$ cat src/rtl/i2c_target_if.sv
// i2c_target_if: bus pins and host-side register-file signals of the I2C target
interface i2c_target_if;
  logic       scl_in;
  logic       sda_in;
  logic       sda_oe;
  logic       busy;
  logic       wr_valid;
  logic [3:0] wr_addr;
  logic [7:0] wr_data;
  logic [3:0] host_addr;
  logic [7:0] host_rdata;
  modport slave (input scl_in, sda_in, host_addr, output sda_oe, busy, wr_valid, wr_addr, wr_data, host_rdata);
  modport master (output scl_in, sda_in, host_addr, input sda_oe, busy, wr_valid, wr_addr, wr_data, host_rdata);
endinterface

$ cat src/rtl/i2c_target.sv
// i2c_target: oversampled I2C target with a 16-byte register file and auto-incrementing pointer
module i2c_target #(
  parameter logic [6:0] TARGET_ADDR = 7'h50,
  parameter int         NUM_REGS    = 16
) (
  input  logic         clk,
  input  logic         reset,
  i2c_target_if.slave  bus
);
  typedef enum logic [2:0] {IDLE, ADDR, ADDR_ACK, WR_BYTE, WR_ACK, RD_BYTE, RD_ACK, IGNORE} state_t;
  state_t     state;
  logic [2:0] scl_r, sda_r;
  logic [7:0] sh;
  logic [2:0] cnt;
  logic [3:0] ptr;
  logic       first_byte, rw;
  logic [7:0] regs [NUM_REGS];
  // [1] is the synchronized level, [2] its previous value for edge detection
  wire  sda_s  = sda_r[1];
  wire  rise   = scl_r[1] & ~scl_r[2];
  wire  fall   = ~scl_r[1] & scl_r[2];
  wire  start  = scl_r[1] & sda_r[2] & ~sda_r[1];
  wire  stop   = scl_r[1] & ~sda_r[2] & sda_r[1];
  wire  [7:0] rx_byte = {sh[6:0], sda_s};
  assign bus.busy       = state != IDLE;
  assign bus.host_rdata = regs[bus.host_addr];
  always_ff @(posedge clk or posedge reset) begin
    if (reset) begin
      state        <= IDLE;
      scl_r        <= 3'b111;
      sda_r        <= 3'b111;
      sh           <= '0;
      cnt          <= '0;
      ptr          <= '0;
      first_byte   <= 1'b0;
      rw           <= 1'b0;
      bus.sda_oe   <= 1'b0;
      bus.wr_valid <= 1'b0;
      bus.wr_addr  <= '0;
      bus.wr_data  <= '0;
      for (int i = 0; i < NUM_REGS; i++) regs[i] <= '0;
    end else begin
      scl_r        <= {scl_r[1:0], bus.scl_in};
      sda_r        <= {sda_r[1:0], bus.sda_in};
      bus.wr_valid <= 1'b0;
      if (start) begin
        state      <= ADDR;
        cnt        <= '0;
        bus.sda_oe <= 1'b0;
      end else if (stop) begin
        state      <= IDLE;
        bus.sda_oe <= 1'b0;
      end else begin
        case (state)
          ADDR: if (rise) begin
            sh  <= rx_byte;
            cnt <= cnt + 3'd1;
            if (cnt == 3'd7) begin
              state <= (sh[6:0] == TARGET_ADDR) ? ADDR_ACK : IGNORE;
              rw    <= sda_s;
            end
          end
          // first fall pulls SDA for the ACK, second fall ends it
          ADDR_ACK: if (fall) begin
            cnt <= '0;
            if (!bus.sda_oe) bus.sda_oe <= 1'b1;
            else if (rw) begin
              state      <= RD_BYTE;
              sh         <= regs[ptr];
              bus.sda_oe <= ~regs[ptr][7];
            end else begin
              state      <= WR_BYTE;
              first_byte <= 1'b1;
              bus.sda_oe <= 1'b0;
            end
          end
          WR_BYTE: if (rise) begin
            sh  <= rx_byte;
            cnt <= cnt + 3'd1;
            if (cnt == 3'd7) begin
              state      <= WR_ACK;
              first_byte <= 1'b0;
              if (first_byte) ptr <= rx_byte[3:0];
              else begin
                regs[ptr]    <= rx_byte;
                bus.wr_valid <= 1'b1;
                bus.wr_addr  <= ptr;
                bus.wr_data  <= rx_byte;
                ptr          <= ptr + 4'd1;
              end
            end
          end
          WR_ACK: if (fall) begin
            cnt        <= '0;
            bus.sda_oe <= ~bus.sda_oe;
            state      <= bus.sda_oe ? WR_BYTE : WR_ACK;
          end
          // bit 7 was put on the bus when the byte was loaded
          RD_BYTE: if (fall) begin
            cnt <= cnt + 3'd1;
            if (cnt == 3'd7) begin
              bus.sda_oe <= 1'b0;
              ptr        <= ptr + 4'd1;
              state      <= RD_ACK;
            end else begin
              sh         <= {sh[6:0], 1'b0};
              bus.sda_oe <= ~sh[6];
            end
          end
          RD_ACK: if (rise && sda_s) state <= IGNORE;
          else if (fall) begin
            state      <= RD_BYTE;
            cnt        <= '0;
            sh         <= regs[ptr];
            bus.sda_oe <= ~regs[ptr][7];
          end
          default: ;
        endcase
      end
    end
  end
endmodule

$ cat src/flat_wrapper.sv
// flat-port wrapper written by rule: the top's interface ports become plain ports
module i2c_target_flat 
#(
  parameter logic [6:0] TARGET_ADDR = 7'h50,
  parameter int         NUM_REGS    = 16
)
  (clk, reset, bus_scl_in, bus_sda_in, bus_host_addr, bus_sda_oe, bus_busy, bus_wr_valid, bus_wr_addr, bus_wr_data, bus_host_rdata);
  i2c_target_if bus_i ();
  input  logic clk;
  input  logic reset;
  input wire logic [$bits(bus_i.scl_in)-1:0] bus_scl_in;
  input wire logic [$bits(bus_i.sda_in)-1:0] bus_sda_in;
  input wire logic [$bits(bus_i.host_addr)-1:0] bus_host_addr;
  output wire logic [$bits(bus_i.sda_oe)-1:0] bus_sda_oe;
  output wire logic [$bits(bus_i.busy)-1:0] bus_busy;
  output wire logic [$bits(bus_i.wr_valid)-1:0] bus_wr_valid;
  output wire logic [$bits(bus_i.wr_addr)-1:0] bus_wr_addr;
  output wire logic [$bits(bus_i.wr_data)-1:0] bus_wr_data;
  output wire logic [$bits(bus_i.host_rdata)-1:0] bus_host_rdata;
  assign bus_i.scl_in = bus_scl_in;
  assign bus_i.sda_in = bus_sda_in;
  assign bus_i.host_addr = bus_host_addr;
  assign bus_sda_oe = bus_i.sda_oe;
  assign bus_busy = bus_i.busy;
  assign bus_wr_valid = bus_i.wr_valid;
  assign bus_wr_addr = bus_i.wr_addr;
  assign bus_wr_data = bus_i.wr_data;
  assign bus_host_rdata = bus_i.host_rdata;
  i2c_target #(.TARGET_ADDR(TARGET_ADDR), .NUM_REGS(NUM_REGS)) u_core (.clk(clk), .reset(reset), .bus(bus_i));
endmodule
$ cat config.mk
export PLATFORM = asap7
export DESIGN_NAME = i2c_target_flat
export DESIGN_NICKNAME = d
export VERILOG_FILES = /design/src/rtl/i2c_target_if.sv /design/src/rtl/i2c_target.sv /design/src/flat_wrapper.sv
export SDC_FILE = /design/constraint.sdc
export NUM_CORES = 1
export LEC_CHECK = 0
export BUFFER_PORTS_ARGS = -buffer_cell BUFx2_ASAP7_75t_R
export CAP_MARGIN = 20
export CORE_MARGIN = 0.75
export CORE_UTILIZATION = 63
export CORNER = WC
export CTS_CLUSTER_DIAMETER = 50
export CTS_CLUSTER_SIZE = 14
export DETAILED_ROUTE_END_ITERATION = 6
export PLACE_DENSITY = 0.83
export SLEW_MARGIN = 0
export SYNTH_ARGS = -nofsm -noshare
export SYNTH_HDL_FRONTEND = slang
export SYNTH_SLANG_ARGS = --single-unit
$ cat constraint.sdc
# times in ps, capacitances in fF
create_clock -name clk -period 1150 [get_ports clk]
set_input_delay 57.5 -clock clk [delete_from_list [all_inputs] [get_ports clk]]
set_output_delay 57.5 -clock clk [all_outputs]
set_load 2 [all_outputs]
==> results.md, run 1 <==
* Status: finished with violations
* Failing checks: slew limit
* Tightest Hold Check Type: in -> async
* Routed len/inst at 2.45 µm
* Period Utilization, post-route at 62.1%
* Peak supply drop at 1.02 mV
* CTS tree: done
* CTS Sinks at 167
* Setup TNS at 0 ps
* First-pass GRT wire length at 5460 µm
* Slew @ Worst Pin at 323 ps
* IO buf count at 30
* Vias per inst at 8.03
* Total number of vias at 11561
* Share of layout cells above drive strength 1 at 30.1%
* CTS Buf Count at 17
* Synthesized area at 158 µm²
* Setup violators final at 0
* Core area at 247 µm²
* Clk_skew at 9.09 ps
* Fillers at 1307
* CP arrival at 810 ps
* Pwr dens at 1820 nW/µm²
* Sequential fraction of the synthesis area at 40.1%
* Clock Path Buffers at 2
* Crit Path Max Fanout at 38
* P_sw at 128 µW
* Critical path launch point type: register
* Total Wirelength at 3530 µm
* Synth top area cells: DFFASRHQNx1 40%, NAND2x1 13%, OA21x2 10%
* Die Wd at 17.3 µm
* Die Y at 17.3 µm
* Worst-skew pair later-pin latency at 129 ps
* H-Tree Depth at 4
* First-pass DRT Iterations at 4
* GP Congestion at 0.597
* Grt total ovfl at 0
* Slew HR at -1.07%
* Largest net degree at the start of global routing at 96
* Drt drc at 0
* Post-synth top area cell: DFFASRHQNx1
* Total Power at 307 µW
* Sw Ratio at 41.8%
* Kind of critical path: reg -> reg
* RSZ-0062 raised after global routing: false
* Avg Inst Size Synth at 0.133 µm²
* GRT Overall Usage at 14.4%
* Initial Util at 63.9%
* Post-layout util at 68.0%
* P_leak at 1930 nW
* Mapped Cells at 1184
* Post-route ant nets at 0
* Maximum clock rate at 1400 MHz
* Post-DP HPWL at 2250 µm
* Number of I/O pins at 31
* Synth-to-Final Area Change at 6.43%
* Number of global-route vias before repair at 10008
* FF-to-FF Start: u_core.state[0]$_DFFE_PP0P_
* Fin. Hold Viols at 0
* Post-Place Worst Slack at 458 ps
* Comb power frac at 28.8%
* Rows at 58
* Yosys Warn Count at 1
* Iteration-0 DRC Markers at 322
* Setup ws final at 436 ps
* ANT cells at 0
* Die ar. at 300 µm²
* Share of the synthesized area in the top cell type at 40.1%
* Clock transition at path regs at 28 ps
* Clock power frac at 38.5%
* Worst Setup SP: u_core.state[0]$_DFFE_PP0P_
* Max Slew Vio Count at 14
* Int Power at 176 µW
* Period minus WS final at 714 ps
* Max-Cap Viols at 0
* Post-synth top flop: DFFASRHQNx1
* FFs w/ async S/R, synth at 100%
* Crit end category: register
* Worst endpoint required time at 1246 ps
* Flops & latches, synth at 167
* Sequential power share at 32.7%
* Yosys cell types at 42
* Layout Nets at 1319
* Clk root buf: BUFx4
==> cell usage in the layout, fill, tap and decap left out, types with 2 or more instances in the layout <==
cell type,netlist,routed
NAND2x1,229,229
DFFASRHQNx1,167,167
TIEHIx1,1,167
OA21x2,158,158
INVx1,116,115
OA211x2,101,101
AO21x1,75,75
OR3x1,54,54
BUFx2,68,45
AND2x2,32,32
AND3x1,22,22
NOR2x1,21,21
AOI21x1,20,20
BUFx10,0,16
AO22x1,11,11
OAI21x1,10,10
OR2x2,9,9
AO221x1,7,7
OR4x1,5,5
AND4x1,5,5
OA222x2,5,5
AO32x1,4,4
AOI221x1,4,4
CKINVDCx6p67,0,4
INVx3,2,3
AOI22x1,3,3
INVx4,0,3
INVx5,0,3
NOR3x1,2,2
INVx8,1,2
OAI22x1,2,2
INVx6,0,2
BUFx5,0,2
BUFx6f,18,2
==> power groups by stage <==
stage	combinational (mW)	sequential (mW)	clock (mW)
2_1_floorplan	0.0834	0.0941	0
3_3_place_gp	0.0860	0.102	0
3_5_place_dp	0.0866	0.102	0
4_1_cts	0.0873	0.0998	0.118
5_1_grt	0.0923	0.101	0.122
6_report	0.0883	0.100	0.118
==> synth_stat cells, types with 2 or more instances <==
| cell | n |
|---|---|
| AND2x2 | 32 |
| AND3x1 | 22 |
| AND4x1 | 5 |
| AO21x1 | 75 |
| AO221x1 | 7 |
| AO22x1 | 11 |
| AO32x1 | 4 |
| AOI21x1 | 20 |
| AOI221x1 | 4 |
| AOI22x1 | 3 |
| BUFx12f | 6 |
| BUFx2 | 68 |
| BUFx3 | 13 |
| BUFx4f | 2 |
| BUFx6f | 18 |
| DFFASRHQNx1 | 167 |
| INVx1 | 116 |
| INVx3 | 2 |
| NAND2x1 | 229 |
| NOR2x1 | 21 |
| NOR3x1 | 2 |
| OA211x2 | 101 |
| OA21x2 | 158 |
| OA222x2 | 5 |
| OAI21x1 | 10 |
| OAI22x1 | 2 |
| OR2x2 | 9 |
| OR3x1 | 54 |
| OR4x1 | 5 |
==> metrics by stage <==
| stage | cell area (µm²) | hold WS [ps] | instances |
|---|---|---|---|
| finish | 168 | 2.70 | 1440 |
| global route | 168 | 3.05 | 1440 |
| CTS | 168 | 3.90 | 1440 |
| detailed placement | 161 | 64.4 | 1401 |
| global placement | 161 | 64.3 | 1401 |
| floorplan | 165 | 38.6 | 1350 |
==> flip-flops by register name, indices dropped and copies added, names as in the netlist <==
register             cells
u_core.regs            128
u_core.bus.wr_data       8
u_core.sh                7
u_core.bus.wr_addr       4
u_core.ptr               4
u_core.cnt               3
u_core.scl_r             3
u_core.sda_r             3
u_core.state             3
u_core.bus.sda_oe        1
u_core.bus.wr_valid      1
u_core.first_byte        1
u_core.rw                1
==> per-layer routing <==
metal / global-route usage, % / wire length, µm
M3: 30.2 / 1820
M4: 4.39 / 533
M7: 0 / 0
M5: 2.54 / 67
M2: 33.4 / 1110
M6: 0 / 0
==> critical path, stage by stage (launching register included) <==
cell         delay [ps]
DFFASRHQNx1         170
INVx3                53
AND5x2               72
NAND3x2              31
BUFx2               128
OR3x1               143
OA21x2               69
==> worst paths after layout <==
path                       slack, ps  cells after the start                       endpoint
max in group asynchronous        938                      4   u_core.regs[100]$_DFFE_PP0P_
hold / removal                     3                      3  u_core.bus.wr_valid$_DFF_PP0_
min in group clk                   6                      4      u_core.sda_r[0]$_DFF_PP1_
setup reg to reg                 436                      6    u_core.regs[71]$_DFFE_PP0P_
hold reg to reg                   67                      1      u_core.scl_r[1]$_DFF_PP1_
setup / recovery                 436                      6    u_core.regs[71]$_DFFE_PP0P_
==> cell type report <==
| cell class | instances | area (µm²) | area share, % |
|---|---|---|---|
| Clock inverter | 14 | 2.65 | 1.58 |
| Clock buffer | 18 | 3.54 | 2.11 |
| Tie cell | 167 | 7.30 | 4.35 |
| Timing Repair Buffer | 50 | 3.89 | 2.32 |
| Tap cell | 116 | 3.38 | 2.01 |
| Multi-Input combinational cell | 788 | 78.4 | 46.7 |
| Sequential cell | 167 | 63.3 | 37.7 |
| Inverter | 120 | 5.47 | 3.26 |
==> cell families (layout without fill, tap and decap cells) <==
group / Yosys count / count (layout) / share of synthesized area [%]
other cells: 1 / 167 / 0.0277
buf+inv: 228 / 202 / 10.2
simple gates: 384 / 384 / 21.8
flops: 167 / 167 / 40.1
xor+xnor: 1 / 1 / 0.111
compound gates: 403 / 403 / 27.8
==> repair_timing <==
| action | 4_1_cts | 5_1_grt |
|---|---|---|
| setup endpoints to repair | 0 | 0 |
| setup buffers | 0 | 0 |
| gates resized for setup | 0 | 0 |
| endpoints found under the hold margin | 48 | 0 |
| hold buffers | 7 | 0 |
No activity file was read; power rests on OpenSTA's default activity.
==> inputs of run 2 (changes only) <==
==> constraint.sdc (replaced) <==
# times in ps, capacitances in fF
create_clock -name clk -period 730 [get_ports clk]
set_input_delay 36.5 -clock clk [delete_from_list [all_inputs] [get_ports clk]]
set_output_delay 36.5 -clock clk [all_outputs]
set_load 2 [all_outputs]
==> results.md, run 2 (synthesized netlist as in run 1, its figures left out) <==
* Status: finished clean
* Drt drc at 0 (unchanged)
* Post-DP HPWL at 2260 µm (+0.61%)
* Int Power at 277 µW (+57%)
* Total number of vias at 11583 (+0.19%)
* DR WL M4 at 496 µm (-6.9%)
* Sequential power share at 31.1% (-1.6 points)
* Share of layout cells above drive strength 1 at 30.7% (+0.63 points)
* Fillers at 1329 (+1.7%)
* Final Non-Filler Cells at 1452 (+0.83%)
* Layout Nets at 1331 (+0.91%)
* First-pass DRT Iterations at 4 (unchanged)
* CTS Sinks at 167 (unchanged)
* Setup TNS at 0 ps (unchanged)
* CTS tree: done
* Setup violators final at 0 (unchanged)
* Flip-flop and latch area at 63.3 µm² (unchanged)
* Comb power frac at 30.0% (+1.2 points)
* Critical path launch point type: register
* M2 WL at 1160 µm (+5.1%)
* Slew @ Worst Pin at 260 ps (-63.4 ps)
* Period minus WS final at 583 ps (-131 ps)
* CP max stage cell: OR3x1
* # hold bufs at CTS at 10 (+3)
* RSZ-0062 raised after global routing: false
* Critical path, cell by cell: BUFx2 > NAND2x1 > OR3x1 > OA21x2
* Pwr dens at 2860 nW/µm² (+57%)
* Synth-to-Final Area Change at 7.20%
* Clock transition at path regs at 27 ps (about the same)
* P_leak at 1950 nW (+1.1%)
* Largest net degree at the start of global routing at 88 (-8.3%)
* Fin. Hold Viols at 0 (unchanged)
* Iteration-0 DRC Markers at 272 (-16%)
* Number of flip-flops in the largest register at 128 (unchanged)
* Number of I/O pins at 31 (unchanged)
* WL M3 at 1750 µm (-3.6%)
* CTS Buf Count at 17 (unchanged)
* P_sw at 206 µW (+60%)
* Max-Cap Viols at 0 (unchanged)
* Period Utilization, post-route at 79.9% (+18 points)
* Multi-input logic area at 78.4 µm² (unchanged)
* R2r setup slk at 147 ps (-289 ps)
* Min Hold Slack at 5.98 ps (+3.29 ps)
* Initial Util at 63.9% (unchanged)
* Die Wd at 17.3 µm (unchanged)
* GP Congestion at 0.589 (-1.4%)
* Total Power at 485 µW (+58%)
* H-Tree Depth at 4 (unchanged)
* Worst endpoint required time at 826 ps (-420 ps)
* Maximum clock rate at 1710 MHz (+22%)
* Kind of critical path: reg -> reg
* Routed len/inst at 2.39 µm (-2.5%)
* Dpl cells at 1410 (+0.64%)
* Clk root buf: BUFx4
* Biggest regs: u_core.regs (128), u_core.bus.wr_data (8), u_core.sh (7)
* Max Slew Vio Count at 0 (-14)
* Commonest non-fill, non-tap cell in the layout: NAND2x1
* Sw Ratio at 42.4% (+0.61 points)
* FF-to-FF Start: u_core.ptr[0]$_DFFE_PP0P_
* Largest Register: u_core.regs
* Core area at 247 µm² (unchanged)
* Clock Path Buffers at 2 (unchanged)
* Worst-skew pair later-pin latency at 132 ps (+3 ps)
* Gates resized, CTS repair at 0 (unchanged)
* # Post-CTS Setup Buffers at 0 (unchanged)
* Die Y at 17.3 µm (unchanged)
* GRT Overall Usage at 14.1% (-0.27 points)
* Tightest Hold Check Type: in -> async
* Crit end category: register
* Die ar. at 300 µm² (unchanged)
* Vias per inst at 7.98 (-0.64%)
* CP arrival at 680 ps (-131 ps)
* ANT cells at 0 (unchanged)
* Most frequent cells in the layout: 229 x NAND2x1, 167 x DFFASRHQNx1, 167 x TIEHIx1
* Number of global-route vias before repair at 10028 (+0.20%)
* Peak supply drop at 1.88 mV (+83%)
* IO buf count at 30 (unchanged)
* Rows at 58 (unchanged)
* Grt total ovfl at 0 (unchanged)
* Clock power frac at 38.8% (+0.3 points)
* Post-route ant nets at 0 (unchanged)
* Crit Path Max Fanout at 35 (-7.9%)
* Total Wirelength at 3470 µm (-1.7%)
* Slew HR at 18.7% (+20 points)
* Clk_skew at 10.1 ps (+0.997 ps)
* Worst Setup SP: u_core.ptr[0]$_DFFE_PP0P_
* Crit-path max cell delay at 143 ps (-27 ps)
* First-pass GRT wire length at 5370 µm (-1.6%)
## run 2: final cells by class
class	instances	share of cell area (%)
Multi-Input combinational cell	788	46.3
Clock buffer	17	1.99
Tap cell	116	2.00
Sequential cell	167	37.4
Tie cell	167	4.32
Timing Repair Buffer	62	2.87
Inverter	120	3.25
Clock inverter	15	1.80
## run 2: metrics by stage
stage / utilization [%] / setup slack [ps] / area, µm²
final: 68.5 / 147 / 169
after global routing: 68.5 / 137 / 169
after CTS: 68.5 / 161 / 169
after detailed placement: 65.6 / 166 / 162
after global placement: 65.6 / 176 / 162
after floorplan: - / 178 / 165
## run 2: path summary, 6_finish.rpt
| path | endpoint | cells past startpoint |
|---|---|---|
| max | u_core.regs[122]$_DFFE_PP0P_ | 4 |
| min | u_core.cnt[0]$_DFFE_PP0P_ | 4 |
| max reg2reg | u_core.regs[122]$_DFFE_PP0P_ | 4 |
| min reg2reg | u_core.sda_r[1]$_DFF_PP1_ | 1 |
| max in group asynchronous | u_core.regs[70]$_DFFE_PP0P_ | 5 |
| min in group clk | u_core.scl_r[0]$_DFF_PP1_ | 5 |
## run 2: critical path: cells and delay by family, from the launching register on
family,cells,cell delay (ps)
buffers and inverters,1,104
AND/OR/NAND/NOR,2,265
flip-flops,1,101
AO/OA/AOI/OAI,1,68
## run 2: power groups by stage
stage / registers (mW) / logic, mW / clock network (mW)
after floorplan: 0.148 / 0.130 / 0
after global placement: 0.154 / 0.141 / 0
after detailed placement: 0.154 / 0.143 / 0
after CTS: 0.151 / 0.144 / 0.188
after global routing: 0.152 / 0.153 / 0.194
final: 0.151 / 0.146 / 0.188
## run 2: layer usage
layer | vias up | GRT usage (%) | share of wire (%)
M2 | 6448 | 34.1 | 34
M1 | 4117 | - | -
M3 | 951 | 28.7 | 51
M6 | 0 | 0 | 0
M5 | 0 | 2.31 | 1.6
M7 | - | 0 | 0
M4 | 67 | 4.20 | 14
==> inputs of run 3 (changes only) <==
--- a/config.mk
+++ b/config.mk
@@ -5,6 +5,7 @@
 export SDC_FILE = /design/constraint.sdc
 export NUM_CORES = 1
 export LEC_CHECK = 0
+export ABC_AREA = 1
 export BUFFER_PORTS_ARGS = -buffer_cell BUFx2_ASAP7_75t_R
 export CAP_MARGIN = 20
 export CORE_MARGIN = 0.75
@@ -13,7 +14,7 @@
 export CTS_CLUSTER_DIAMETER = 50
 export CTS_CLUSTER_SIZE = 14
 export DETAILED_ROUTE_END_ITERATION = 6
-export PLACE_DENSITY = 0.83
+export PLACE_DENSITY = 0.82
 export SLEW_MARGIN = 0
 export SYNTH_ARGS = -nofsm -noshare
 export SYNTH_HDL_FRONTEND = slang
==> constraint.sdc (replaced) <==
# times in ps, capacitances in fF
create_clock -name clk -period 570 [get_ports clk]
set_input_delay 28.5 -clock clk [delete_from_list [all_inputs] [get_ports clk]]
set_output_delay 28.5 -clock clk [all_outputs]
set_load 2 [all_outputs]
==> results.md, run 3 <==
* Sequential fraction of the synthesis area at 38.7% (-1.4 points)
* Post-layout util at 70.2% (+1.6 points)
* Post-synthesis compound-gate area fraction at 35.9% (+8.2 points)
* Largest family of logic cells by synthesized area: compound AO/OA/AOI/OAI gates
* Crit Path Max Fanout at 16 (-54%)
* Routed len/inst at 2.46 µm (+2.8%)
* CTS Sinks at 167 (unchanged)
* Total Power at 884 µW (+83%)
* Post-synth top area cell: DFFASRHQNx1
* Comb power frac at 50.0% (+20 points)
* Status: finished clean
* Largest net degree at the start of global routing at 89 (+1.1%)
* Yosys Warn Count at 1 (unchanged)
* Dpl cells at 1505 (+6.7%)
* Slew @ Worst Pin at 308 ps (+47.7 ps)
* Synth top area cells: DFFASRHQNx1 39%, OAI21x1 19%, AO21x1 5.2%
* Xor/xnor cell area share of the yosys netlist at 0.196% (+0.085 points)
* Slew HR at 3.81% (-15 points)
* Max Slew Vio Count at 0 (unchanged)
* Clock power frac at 26.4% (-12 points)
* Maximum clock rate at 1830 MHz (+6.5%)
* Vias per inst at 7.78 (-2.5%)
* Crit end category: register
* CP arrival at 634 ps (-46 ps)
* Die Wd at 17.6 µm (+1.7%)
* Clock transition at path regs at 28 ps (about the same)
* DR WL M4 at 599 µm (+21%)
* Kind of critical path: reg -> reg
* Yosys cell types at 35 (-17%)
* Clk root buf: BUFx4
* Tightest Hold Check Type: in -> reg
* First-pass DRT Iterations at 6 (+2)
* Peak supply drop at 3.44 mV (+83%)
* Share of layout cells above drive strength 1 at 18.3% (-12 points)
* Adder-cell area share of the yosys netlist at 0% (unchanged)
* M2 WL at 1150 µm (-0.86%)
* Int Power at 428 µW (+55%)
* Most frequent cells in the layout: 263 x OAI21x1, 173 x INVx1, 167 x DFFASRHQNx1, 167 x TIEHIx1, 98 x AO21x1
* Clk_skew at 9.92 ps (-0.171 ps)
* ANT cells at 0 (unchanged)
* H-Tree Depth at 4 (unchanged)
* Critical path launch point type: register
* Die ar. at 310 µm² (+3.4%)
* Largest Register: u_core.regs
* FFs w/ async S/R, synth at 100% (unchanged)
* Total Wirelength at 3800 µm (+9.6%)
* Post-synth top flop: DFFASRHQNx1
* Share of the synthesized area in the top cell type at 38.7% (-1.4 points)
* Initial Util at 63.8% (-0.073 points)
* P_sw at 454 µW (+120%)
* Mapped Cells at 1234 (+4.2%)
* First-pass GRT wire length at 5880 µm (+9.4%)
* Commonest cells in the synthesized netlist: 263 x OAI21x1, 180 x INVx1, 167 x DFFASRHQNx1
* Biggest regs: u_core.regs (128), u_core.bus.wr_data (8), u_core.sh (7)
* Post-route ant nets at 0 (unchanged)
* Worst endpoint required time at 656 ps (-170 ps)
* Clock Path Buffers at 2 (unchanged)
* Core area at 256 µm² (+3.8%)
* Setup TNS at 0 ps (unchanged)
* GRT Overall Usage at 15.4% (+1.3 points)
* Sequential power share at 23.6% (-7.5 points)
* Max-Cap Viols at 0 (unchanged)
* Setup violators final at 0 (unchanged)
* Total number of vias at 12043 (+4.0%)
* RSZ-0062 raised after global routing: false
* Commonest non-fill, non-tap cell in the layout: OAI21x1
* Final Non-Filler Cells at 1548 (+6.6%)
* Synth-to-Final Area Change at 9.89%
* Avg Inst Size Synth at 0.133 µm² (-0.51%)
* Iteration-0 DRC Markers at 250 (-8.1%)
* Worst-skew pair later-pin latency at 128 ps (-4 ps)
* Post-DP HPWL at 2610 µm (+15%)
* Min Hold Slack at 4.51 ps (-1.47 ps)
* Sw Ratio at 51.4% (+8.9 points)
* Period minus WS final at 548 ps (-35.7 ps)
* CTS Buf Count at 17 (unchanged)
* Most frequent cell after synthesis: OAI21x1
* Drt drc at 0 (unchanged)
* Synthesized area at 164 µm² (+3.7%)
* Simple-Gate Fraction of Synth Area at 14.8% (-7.0 points)
* Flops & latches, synth at 167 (unchanged)
* Number of I/O pins at 31 (unchanged)
* Number of flip-flops in the largest register at 128 (unchanged)
* IO buf count at 30 (unchanged)
* Period Utilization, post-route at 96.1% (+16 points)
* CTS tree: done
* Fin. Hold Viols at 0 (unchanged)
* Grt total ovfl at 0 (unchanged)
* P_leak at 1850 nW (-5.0%)
* Die Y at 17.6 µm (+1.7%)
* WL M3 at 2000 µm (+14%)
* Rows at 59 (+1.7%)
* GP Congestion at 0.600 (+2.0%)
* Number of global-route vias before repair at 10640 (+6.1%)
* Layout Nets at 1425 (+7.1%)
* Pwr dens at 4920 nW/µm² (+72%)
-- run 3: changes by cell type after synthesis, sizes merged, moves of 7 or more --
cell	change
INV	+68
AO22	+42
AO221	-7
OAI21	+253
OR3	-27
BUF	-12
AO21	+23
OA211	-100
NAND3	+13
NOR2	+50
NAND2	-146
OA21	-80
AND2	-13
-- run 3: timing repair --
| item | in CTS | in global routing |
|---|---|---|
| gates resized for setup | 0 | 1 |
| hold endpoints to repair | 88 | 4 |
| hold buffers | 10 | 1 |
| endpoints found under the setup margin | 0 | 4 |
| setup buffers | 0 | 0 |
-- run 3: power by group through the flow --
stage | Combinational (mW) | Clock, mW | Sequential (mW)
after floorplan | 0.373 | 0 | 0.201
after global placement | 0.431 | 0 | 0.213
after detailed placement | 0.434 | 0 | 0.213
after CTS | 0.436 | 0.233 | 0.209
after global routing | 0.458 | 0.243 | 0.210
final | 0.442 | 0.233 | 0.209
-- run 3: per-layer routing --
layer  vias up  GRT usage, %  share of wire (%)
M7           -             0                  0
M6           0             0               0.21
M5           2          1.59                1.1
M4          66          3.95                 16
M3        1057          33.1                 53
M2        6621          36.4                 30
M1        4297             -                  -
-- run 3: cells by family (layout without fill, tap and decap cells) --
logic type	count (synthesis)	after routing
AOI/OAI and AO/OA	527	527
xor gates and xnor gates	2	2
buffers and inverters	284	314
DFF	167	167
other	1	167
and+or+nand+nor	253	253
-- run 3: critical path, cell delays in order (launching register included) --
cell         delay [ps]
DFFASRHQNx1         140
INVx6                30
AND3x1               55
NOR2x2               28
AND4x1               30
BUFx2                58
NAND3x2              96
NAND2x1              39
OAI21x1              21
-- run 3: layout make-up --
| class | instances | area, µm² |
|---|---|---|
| tap | 118 | 3.44 |
| clock buffer | 17 | 3.37 |
| sequential | 167 | 63.3 |
| multi-input combinational | 782 | 83.4 |
| timing repair buffer | 94 | 7.48 |
| clock inverter | 15 | 2.90 |
| fill | 1362 | 76.5 |
| inverter | 188 | 8.60 |
| tie | 167 | 7.30 |
-- run 3: final timing paths --
kind	from	endpoint	slack, ps	cells past startpoint
hold / removal	bus_scl_in	u_core.scl_r[0]$_DFF_PP1_	5	5
max in group asynchronous	reset	u_core.bus.wr_data[3]$_DFFE_PP0P_	372	6
setup reg to reg	u_core.sda_r[1]$_DFF_PP1_	u_core.regs[115]$_DFFE_PP0P_	22	8
hold reg to reg	u_core.scl_r[0]$_DFF_PP1_	u_core.scl_r[1]$_DFF_PP1_	68	1
min in group asynchronous	reset	u_core.sh[6]$_DFFE_PP0P_	21	5
setup / recovery	u_core.sda_r[1]$_DFF_PP1_	u_core.regs[115]$_DFFE_PP0P_	22	8
-- run 3: metrics by stage --
step / cell area (µm²) / worst slack [ps]
after floorplan: 171 / 26.1
after global placement: 173 / 31.7
after detailed placement: 173 / 27.5
after CTS: 180 / 20.1
after global routing: 180 / 8.71
final: 180 / 22.3
